--- src/rtl/ga_pkg.sv ---
// ga_pkg: shared definitions for the GA mutation scheduler slice.
//   - ga_state_e   : scheduler FSM states (IDLE / GRANT / XFER)
//   - MUT_RATE_MIN : smallest legal "one child in N" mutation rate
//   - MUT_RATE_MAX : largest legal mutation rate
//   - CHROM_MAX_W  : default chromosome width
//   - clamp_rate() : folds any programmed rate into [MUT_RATE_MIN, MUT_RATE_MAX]
package ga_pkg;

    typedef enum logic [1:0] {
        IDLE  = 2'd0,
        GRANT = 2'd1,
        XFER  = 2'd2
    } ga_state_e;

    localparam int unsigned MUT_RATE_MIN = 2;
    localparam int unsigned MUT_RATE_MAX = 10;
    localparam int unsigned CHROM_MAX_W  = 32;

    // Result always fits in 4 bits because MUT_RATE_MAX is 10.
    function automatic logic [3:0] clamp_rate(input logic [31:0] rate);
        if (rate < MUT_RATE_MIN) begin
            return 4'(MUT_RATE_MIN);
        end
        if (rate > MUT_RATE_MAX) begin
            return 4'(MUT_RATE_MAX);
        end
        return rate[3:0];
    endfunction

endpackage

--- src/rtl/ga_rr_arbiter.sv ---
// ga_rr_arbiter: combinational round-robin arbiter.
// Grants the first requesting index strictly after ptr, wrapping at N_REQ-1.
// The pointer register is owned by the parent.
// Ports:
//   req   in  N_REQ           request vector
//   ptr   in  $clog2(N_REQ)   index of the most recent winner
//   grant out N_REQ           one-hot grant (all zero when no request)
module ga_rr_arbiter #(
    parameter int unsigned N_REQ = 2
) (
    input  logic [N_REQ-1:0]         req,
    input  logic [$clog2(N_REQ)-1:0] ptr,
    output logic [N_REQ-1:0]         grant
);
    import ga_pkg::*;

    localparam int unsigned IDX_W = $clog2(N_REQ);

    logic [IDX_W-1:0] idx;
    logic             found;

    always_comb begin
        grant = '0;
        found = 1'b0;
        idx   = ptr;
        for (int k = 0; k < N_REQ; k++) begin
            // Explicit wrap: N_REQ need not be a power of two.
            idx = (idx == IDX_W'(N_REQ - 1)) ? '0 : idx + IDX_W'(1);
            if (!found && req[idx]) begin
                grant[idx] = 1'b1;
                found      = 1'b1;
            end
        end
    end

endmodule

--- src/rtl/ga_mutation_sched.sv ---
// ga_mutation_sched: shares one mutation datapath between N_REQ crossover engines.
// Per child: round-robin grant, capture into a hold register, then push either
// the mutated or the unchanged chromosome into the queue, honouring queue_full.
// Ports:
//   clk, rst (async, active high), sw_rst (sync, same effect as rst)
//   mutation_rate_max_cntr  one child in N mutated, clamped to 2..10
//   req_valid / req_child   per-requester valid and flat child vector
//   req_ack                 registered one-hot acknowledge pulse
//   mut_child / mut_result  held child to the datapath / its combinational result
//   queue_full / queue_push / queue_chromosome / mut_applied   queue push side
//   busy                    FSM is not idle
//   stat_push_cnt / stat_mut_cnt   saturating statistics
// Configuration: define GA_MUT_SCHED_STATS_EN to build the statistics counters;
// otherwise both stats ports are tied to zero.
module ga_mutation_sched #(
    parameter int unsigned N_REQ       = 2,
    parameter int unsigned CHROM_MAX_W = 32,
    parameter int unsigned RATE_W      = 4,
    parameter int unsigned STAT_W      = 16
) (
    input  logic                         clk,
    input  logic                         rst,
    input  logic                         sw_rst,
    input  logic [RATE_W-1:0]            mutation_rate_max_cntr,
    input  logic [N_REQ-1:0]             req_valid,
    input  logic [N_REQ*CHROM_MAX_W-1:0] req_child,
    output logic [N_REQ-1:0]             req_ack,
    output logic [CHROM_MAX_W-1:0]       mut_child,
    input  logic [CHROM_MAX_W-1:0]       mut_result,
    input  logic                         queue_full,
    output logic                         queue_push,
    output logic [CHROM_MAX_W-1:0]       queue_chromosome,
    output logic                         mut_applied,
    output logic                         busy,
    output logic [STAT_W-1:0]            stat_push_cnt,
    output logic [STAT_W-1:0]            stat_mut_cnt
);
    import ga_pkg::*;

    localparam int unsigned IDX_W = $clog2(N_REQ);

    ga_state_e              state_q, state_d;
    logic [IDX_W-1:0]       ptr_q, win_idx;
    logic [3:0]             cnt_q, rate_max;
    logic [N_REQ-1:0]       grant, ack_q;
    logic [CHROM_MAX_W-1:0] hold_q, chrom_q, win_child;
    logic                   push_q, applied_q;
    logic                   accept, push_now, sel;

    ga_rr_arbiter #(
        .N_REQ (N_REQ)
    ) u_arb (
        .req   (req_valid),
        .ptr   (ptr_q),
        .grant (grant)
    );

    assign rate_max = clamp_rate(32'(mutation_rate_max_cntr));
    // cnt_q may exceed max-1 after max is lowered; >= forces a mutation then.
    assign sel      = (cnt_q >= (rate_max - 4'd1));

    always_comb begin
        win_child = '0;
        win_idx   = '0;
        for (int i = 0; i < N_REQ; i++) begin
            if (grant[i]) begin
                win_child = win_child | req_child[i*CHROM_MAX_W +: CHROM_MAX_W];
                win_idx   = IDX_W'(i);
            end
        end
    end

    always_comb begin
        state_d  = state_q;
        accept   = 1'b0;
        push_now = 1'b0;
        unique case (state_q)
            IDLE: begin
                if (|req_valid) begin
                    accept  = 1'b1;
                    state_d = GRANT;
                end
            end
            GRANT: state_d = XFER;
            XFER: begin
                if (!queue_full) begin
                    push_now = 1'b1;
                    state_d  = IDLE;
                end
            end
            default: state_d = IDLE;
        endcase
    end

    always_ff @(posedge clk or posedge rst) begin
        if (rst) begin
            state_q   <= IDLE;
            ptr_q     <= IDX_W'(N_REQ - 1);
            cnt_q     <= '0;
            ack_q     <= '0;
            hold_q    <= '0;
            chrom_q   <= '0;
            push_q    <= 1'b0;
            applied_q <= 1'b0;
        end else if (sw_rst) begin
            state_q   <= IDLE;
            ptr_q     <= IDX_W'(N_REQ - 1);
            cnt_q     <= '0;
            ack_q     <= '0;
            hold_q    <= '0;
            chrom_q   <= '0;
            push_q    <= 1'b0;
            applied_q <= 1'b0;
        end else begin
            state_q   <= state_d;
            ack_q     <= accept ? grant : '0;
            push_q    <= push_now;
            applied_q <= push_now & sel;
            if (accept) begin
                hold_q <= win_child;
                ptr_q  <= win_idx;
            end
            if (push_now) begin
                chrom_q <= sel ? mut_result : hold_q;
                cnt_q   <= sel ? '0 : cnt_q + 4'd1;
            end
        end
    end

    assign req_ack          = ack_q;
    assign mut_child        = hold_q;
    assign queue_push       = push_q;
    assign queue_chromosome = chrom_q;
    assign mut_applied      = applied_q;
    assign busy             = (state_q != IDLE);

`ifdef GA_MUT_SCHED_STATS_EN
    logic [STAT_W-1:0] push_cnt_q, mut_cnt_q;

    always_ff @(posedge clk or posedge rst) begin
        if (rst) begin
            push_cnt_q <= '0;
            mut_cnt_q  <= '0;
        end else if (sw_rst) begin
            push_cnt_q <= '0;
            mut_cnt_q  <= '0;
        end else begin
            if (push_q && (push_cnt_q != '1)) begin
                push_cnt_q <= push_cnt_q + STAT_W'(1);
            end
            if (push_q && applied_q && (mut_cnt_q != '1)) begin
                mut_cnt_q <= mut_cnt_q + STAT_W'(1);
            end
        end
    end

    assign stat_push_cnt = push_cnt_q;
    assign stat_mut_cnt  = mut_cnt_q;
`else
    assign stat_push_cnt = '0;
    assign stat_mut_cnt  = '0;
`endif

endmodule

--- config.mk ---
export PLATFORM = asap7
export DESIGN_NAME = ga_mutation_sched
export DESIGN_NICKNAME = d
export VERILOG_FILES = /design/src/rtl/ga_pkg.sv /design/src/rtl/ga_rr_arbiter.sv /design/src/rtl/ga_mutation_sched.sv
export SDC_FILE = /design/constraint.sdc
export NUM_CORES = 1
export LEC_CHECK = 0
export ABC_CLOCK_PERIOD_IN_PS = 819
export BUFFER_PORTS_ARGS = -buffer_cell BUFx3_ASAP7_75t_R
export CAP_MARGIN = 20
export CORE_ASPECT_RATIO = 1.2
export CORE_MARGIN = 2
export CORE_UTILIZATION = 40
export CORNER = TC
export DETAILED_ROUTE_END_ITERATION = 16
export PLACE_DENSITY = 0.71
export SLEW_MARGIN = 10
export SYNTH_ARGS = -nofsm -noshare
export SYNTH_HDL_FRONTEND = slang
export SYNTH_SLANG_ARGS = --single-unit
--- constraint.sdc ---
# times in ps, capacitances in fF
create_clock -name clk -period 819 [get_ports clk]
set_clock_uncertainty 15 [all_clocks]
set_input_delay 122.85 -clock clk [delete_from_list [all_inputs] [get_ports clk]]
set_output_delay 122.85 -clock clk [all_outputs]
set_load 2 [all_outputs]
==> results of run 1 <==
## how the worst max path moves through the flow
stage                         startpoint                               end  slack, ps  cells after the start
2_1_floorplan                        rst                 ptr_q$_DFFE_PP1P_        394                      1
3_3_place_gp                  queue_full              cnt_q[2]$_DFFE_PP0P_        294                      6
3_5_place_dp   mutation_rate_max_cntr[3]  queue_chromosome[22]$_DFFE_PP0P_        287                      7
4_1_cts             cnt_q[0]$_DFFE_PP0P_  queue_chromosome[29]$_DFFE_PP0P_        334                      6
5_1_grt             cnt_q[0]$_DFFE_PP0P_  queue_chromosome[29]$_DFFE_PP0P_        313                      6
6_report            cnt_q[0]$_DFFE_PP0P_  queue_chromosome[29]$_DFFE_PP0P_        324                      6
## cell usage in the layout, fill, tap and decap left out, types with 9 or more instances in the layout
master	instances
AND3x1	38
AO221x2	29
AO22x1	64
BUFx3	175
BUFx4	9
DFFASRHQNx1	75
INVx1	79
OA211x2	33
OA21x2	9
TIEHIx1	75
TIELOx1	32
## metal layers
layer	vias to the layer above	share of wire, %
M4	141	12
M7	-	0
M3	444	48
M1	1877	-
M6	0	0
M2	2808	32
M5	0	8.2
## state kept, by name (all words and copies together) (netlist names)
| signal | count |
|---|---|
| ptr_q | 1 |
| state_q | 2 |
| queue_push | 1 |
| queue_chromosome | 32 |
| mut_child | 32 |
| cnt_q | 4 |
| req_ack | 2 |
| mut_applied | 1 |
## critical path, stage by stage, from the launching register on
cell         delay (ps)
DFFASRHQNx1          92
AND2x4               35
AO21x1               21
AO33x2               37
OA222x2              69
NOR2x1              123
AO221x2              66
## where the power goes
group	total (mW)	switching, mW	leakage [nW]	internal (mW)
Clock	0.0772	0.0358	2.37	0.0414
Sequential	0.0731	0.00194	10.9	0.0712
Combinational	0.0570	0.0319	49.4	0.0251
## area by class of cell
| class | instances | area (µm²) | area share (%) |
|---|---|---|---|
| well taps | 100 | 2.92 | 3.54 |
| tie cells | 107 | 4.68 | 5.67 |
| flip-flops and latches | 75 | 28.4 | 34.5 |
| inverters | 80 | 3.51 | 4.26 |
| repair buffers | 176 | 15.5 | 18.7 |
| clock buffers | 15 | 1.85 | 2.25 |
| multi-input cells | 214 | 25.6 | 31.1 |
## kinds of logic after synthesis
logic type      count (synthesis)  synth area share, %
compound gates                151                 31.6
xor+xnor                        1                0.255
fa+ha+maj                       1                0.208
buf+inv                       149                 14.1
flops                          75                 45.1
other cells                     2                0.139
simple gates                   61                 8.58
## per-stage QoR
stage / instances / setup WS [ps]
3_5_place_dp: 752 / 287
6_report: 767 / 324
3_3_place_gp: 751 / 294
5_1_grt: 767 / 313
2_1_floorplan: 545 / 394
4_1_cts: 767 / 334
==> flow_summary.toml, run 1 <==
[finish]
n_antenna_cell = 0
final_area_um2 = 82.5
drive_gt1_share_pct = 42.0
fin_util_pct = 53.6
nFillCells = 846
final_nets = 769
area_growth_pct = 30.9

[floorplanning]
core_area_um2 = 154
initial_core_util_pct = 41.0
die_w_um = 15.5
die_h_um = 17.7
pin_count = 207
fp.dieArea_um2 = 274
num_rows = 50

[cts]
clk_latency_ps = 63
cts_tree = "done"
cts_root_buf = "BUFx4"
htreeDepth = 3
cts_hold_buf = 0
cts_made_buffers = 9
cts_setup_buffers = 0
cts-resized-gates = 0
cts_num_sinks = 75
clockBufferDepth = 2
clk_pin_slew_ps = 24

[worst_hold_path]
min_from = "ptr_q$_DFFE_PP1P_"
hold_path_end = "ptr_q$_DFFE_PP1P_"
hp-class = "register to register"
hold_path_depth = 1

[place]
place_area_um2 = 80.6
hpwl_um = 1470
portBuffers = 174
gp_congestion = 0.582

[setup_path]
rr_worst_depth = 6
worstReg2RegEnd = "queue_chromosome[29]$_DFFE_PP0P_"
cp.arrival_ps = 524
end_kind = "register"
critical_path_required_ps = 847
rr_startpoint = "cnt_q[0]$_DFFE_PP0P_"
path_class = "register to register"
path_max_fanout = 38
r2r_setup_slack_ps = 324
critPathLaunchType = "register"

[grt]
top_usage_layer = "M3"
grtUsagem4_pct = 3.65
first_global_vias = 4955
grt_pass1_wl_um = 2790
grt_max_degree = 44
m3_usage_pct = 16.2
grt_util_all_layers_pct = 8.04
overflow = 0
grtUsagem2_pct = 15.1

[run]
maxCapViolations = 0

[detailed_routing]
drtIter0Drc = 212
m3_length_um = 889
post-route-drc-count = 0
route.vias.total = 5270
dr.pass1.iters = 4
final_antenna_net_count = 0
dr_wl_m4_um = 217
wl_m2_um = 597
vias_per_cell = 6.87
wl_per_cell_um = 2.42
drt-total-wl_um = 1860

[pwr]
powerDensity_nw_per_um2 = 2510
total_power_uw = 207
p_leak_nw = 62.7
peakVddDrop_uv = 883

[sta]
relSlewSlack_pct = 23.8
fin_tns_setup_ps = 0
fmax_mhz = 2020
drv_slew = 0
setup_viol = 0
period_minus_slack_ps = 495
post-route-period-util_pct = 60.5
hold_violations = 0
rsz0062_at_grt = "false"
timing.hold.ws_ps = 50.9
worstMarginPinSlew_ps = 244

[synth]
synth_cell_types = 28
synth_common_cells = "INVx1 (80), DFFASRHQNx1 (75), AO22x1 (64)"
syn_inst = 440
synth_top_area_cell = "DFFASRHQNx1"
synth.most_common_cell = "INVx1"
async_flop_share_pct = 100
synth-seq-area-share_pct = 45.1
avgSynthCellArea_um2 = 0.143
synth-seq-cells = 75
synth_top_flop_cell = "DFFASRHQNx1"
syn_area_um2 = 63.0
synth_area_leaders = "DFFASRHQNx1 (45%), AO22x1 (13%), AO221x2 (7.4%)"
ys_warn_count = 1
synth_top_cell_area_share_pct = 45.1

[run_status]
status = "finished, final reports clean"
Power figures use the tool's default switching activity.
==> inputs of run 2 (changes only) <==
--- a/config.mk
+++ b/config.mk
@@ -5,7 +5,7 @@
 export SDC_FILE = /design/constraint.sdc
 export NUM_CORES = 1
 export LEC_CHECK = 0
-export ABC_CLOCK_PERIOD_IN_PS = 819
+export ABC_CLOCK_PERIOD_IN_PS = 410
 export BUFFER_PORTS_ARGS = -buffer_cell BUFx3_ASAP7_75t_R
 export CAP_MARGIN = 20
 export CORE_ASPECT_RATIO = 1.2
@@ -13,7 +13,7 @@
 export CORE_UTILIZATION = 40
 export CORNER = TC
 export DETAILED_ROUTE_END_ITERATION = 16
-export PLACE_DENSITY = 0.71
+export PLACE_DENSITY = 0.73
 export SLEW_MARGIN = 10
 export SYNTH_ARGS = -nofsm -noshare
 export SYNTH_HDL_FRONTEND = slang
==> constraint.sdc (replaced) <==
# times in ps, capacitances in fF
create_clock -name clk -period 410 [get_ports clk]
set_clock_uncertainty 15 [all_clocks]
set_input_delay 61.5 -clock clk [delete_from_list [all_inputs] [get_ports clk]]
set_output_delay 61.5 -clock clk [all_outputs]
set_load 2 [all_outputs]
==> run 2 against run 1 <==
Worst hold slack worse by 50 ps. Fmax rose by 36%. Die area is the same. Largest power group unchanged.
==> flow_summary.toml, run 2 (synthesis gave the netlist of run 1 again) <==
[pwr]
p_leak_nw = 64.4
sw_frac_of_total_pct = 33.4
internal_power_uw = 278
pwr-share-seq_pct = 34.9
total_power_uw = 417
p_comb_share_pct = 28.2
p_switching_uw = 139
peakVddDrop_uv = 1710
clkPwrFrac_pct = 36.8
powerDensity_nw_per_um2 = 4990

[floorplanning]
fp.dieArea_um2 = 274
initial_core_util_pct = 41.0
num_rows = 50
die_h_um = 17.7
die_w_um = 15.5
pin_count = 207
core_area_um2 = 154

[setup_path]
critPathLaunchType = "register"
end_kind = "register"
path_class = "register to register"
critical_path_required_ps = 451
r2r_setup_slack_ps = 46
cp.arrival_ps = 406
path_max_fanout = 23

[grt]
overflow = 0
first_global_vias = 5081
grt_pass1_wl_um = 2850
grt_util_all_layers_pct = 8.17
grt_max_degree = 41

[sta]
hold_violations = 0
fin_tns_setup_ps = 0
fmax_mhz = 2740
period_minus_slack_ps = 364
relSlewSlack_pct = 54.2
setup_viol = 0
drv_slew = 0
post-route-period-util_pct = 88.9
rsz0062_at_grt = "false"
worstMarginPinSlew_ps = 147

[finish]
final_common_cell = "BUFx3"
area_growth_pct = 32.6
multi_input_area_um2 = 25.6
drive_gt1_share_pct = 42.9
n_antenna_cell = 0
final_nets = 779
seqCellArea_um2 = 28.4
nFillCells = 820
mostFrequentLayoutCells = "BUFx3 (182), INVx1 (79), DFFASRHQNx1 (75), TIEHIx1 (75), AO22x1 (64)"

[cts]
clk_pin_slew_ps = 23
cts_num_sinks = 75
clockBufferDepth = 2
cts_root_buf = "BUFx4"
cts-resized-gates = 0
cts_tree = "done"
cts_hold_buf = 0
cts_made_buffers = 9
htreeDepth = 3
clk_latency_ps = 63
cts_setup_buffers = 0

[detailed_routing]
final_antenna_net_count = 0
drtIter0Drc = 152
dr.pass1.iters = 4
wl_per_cell_um = 2.43
drt-total-wl_um = 1890
vias_per_cell = 6.76
post-route-drc-count = 0
route.vias.total = 5261

[place]
portBuffers = 174
gp_congestion = 0.580
hpwl_um = 1520

[run]
maxCapViolations = 0

[worst_hold_path]
hp-class = "primary input to async pin"

[run_status]
status = "finished, final reports clean"
[run 2: changes by cell type in the layout (fill, tap and decap cells not counted), sizes merged]
cell  previous run  this run
BUF            191       202
[run 2: final cells by class]
type	instances	area share [%]
multi-input cells	214	30.7
well taps	100	3.49
repair buffers	186	19.7
tie cells	107	5.60
flip-flops and latches	75	34.0
inverters	80	4.20
clock buffers	16	2.27
[run 2: power groups by stage]
stage / Combinational, mW / Sequential, mW / Clock (mW)
after CTS: 0.118 / 0.146 / 0.156
after detailed placement: 0.118 / 0.150 / 0
after global routing: 0.124 / 0.146 / 0.163
after floorplan: 0.0768 / 0.150 / 0
final: 0.118 / 0.146 / 0.154
after global placement: 0.116 / 0.150 / 0
[run 2: per-stage QoR]
stage / instance area [µm²] / util, % / setup slack (ps) / hold slack [ps] / std cells
after floorplan: 67.6 / - / 46.7 / 46.9 / 545
after global placement: 81.5 / 53.0 / 57.6 / 49.3 / 761
after detailed placement: 81.7 / 53.1 / 53.7 / 49.9 / 762
after CTS: 83.6 / 54.3 / 54.8 / 0.452 / 778
after global routing: 83.6 / 54.3 / 33.0 / 0.450 / 778
final: 83.6 / 54.3 / 45.6 / 1.32 / 778
[run 2: routing by layer]
layer / track usage, % / part of all wire (%) / wire, µm / up-vias
M4: 3.58 / 12 / 220 / 127
M7: 0 / 0 / 0 / -
M6: 0 / 0 / 0 / 0
M3: 16.7 / 48 / 914 / 452
M5: 3.80 / 6.6 / 124 / 2
M2: 15.9 / 33 / 632 / 2782
M1: - / - / - / 1898
[run 2: worst max-delay path, cell delays in order (launching register included)]
cell and delay [ps]:
DFFASRHQNx1 71, INVx1 19, AND3x1 64, NOR2x1 82, BUFx3 53, AO221x2 40
[run 2: final timing paths]
kind                                        start                              end  cells after the start
min in group clk                    req_child[12]        mut_child[12]$_DFFE_PP0P_                      3
max in group asynchronous                     rst                ptr_q$_DFFE_PP1P_                      3
min                                           rst        mut_child[17]$_DFFE_PP0P_                      2
max                        state_q[1]$_DFFE_PP0P_  queue_chromosome[7]$_DFFE_PP0P_                      5
min reg2reg                     ptr_q$_DFFE_PP1P_                ptr_q$_DFFE_PP1P_                      1
max reg2reg                state_q[1]$_DFFE_PP0P_  queue_chromosome[7]$_DFFE_PP0P_                      5
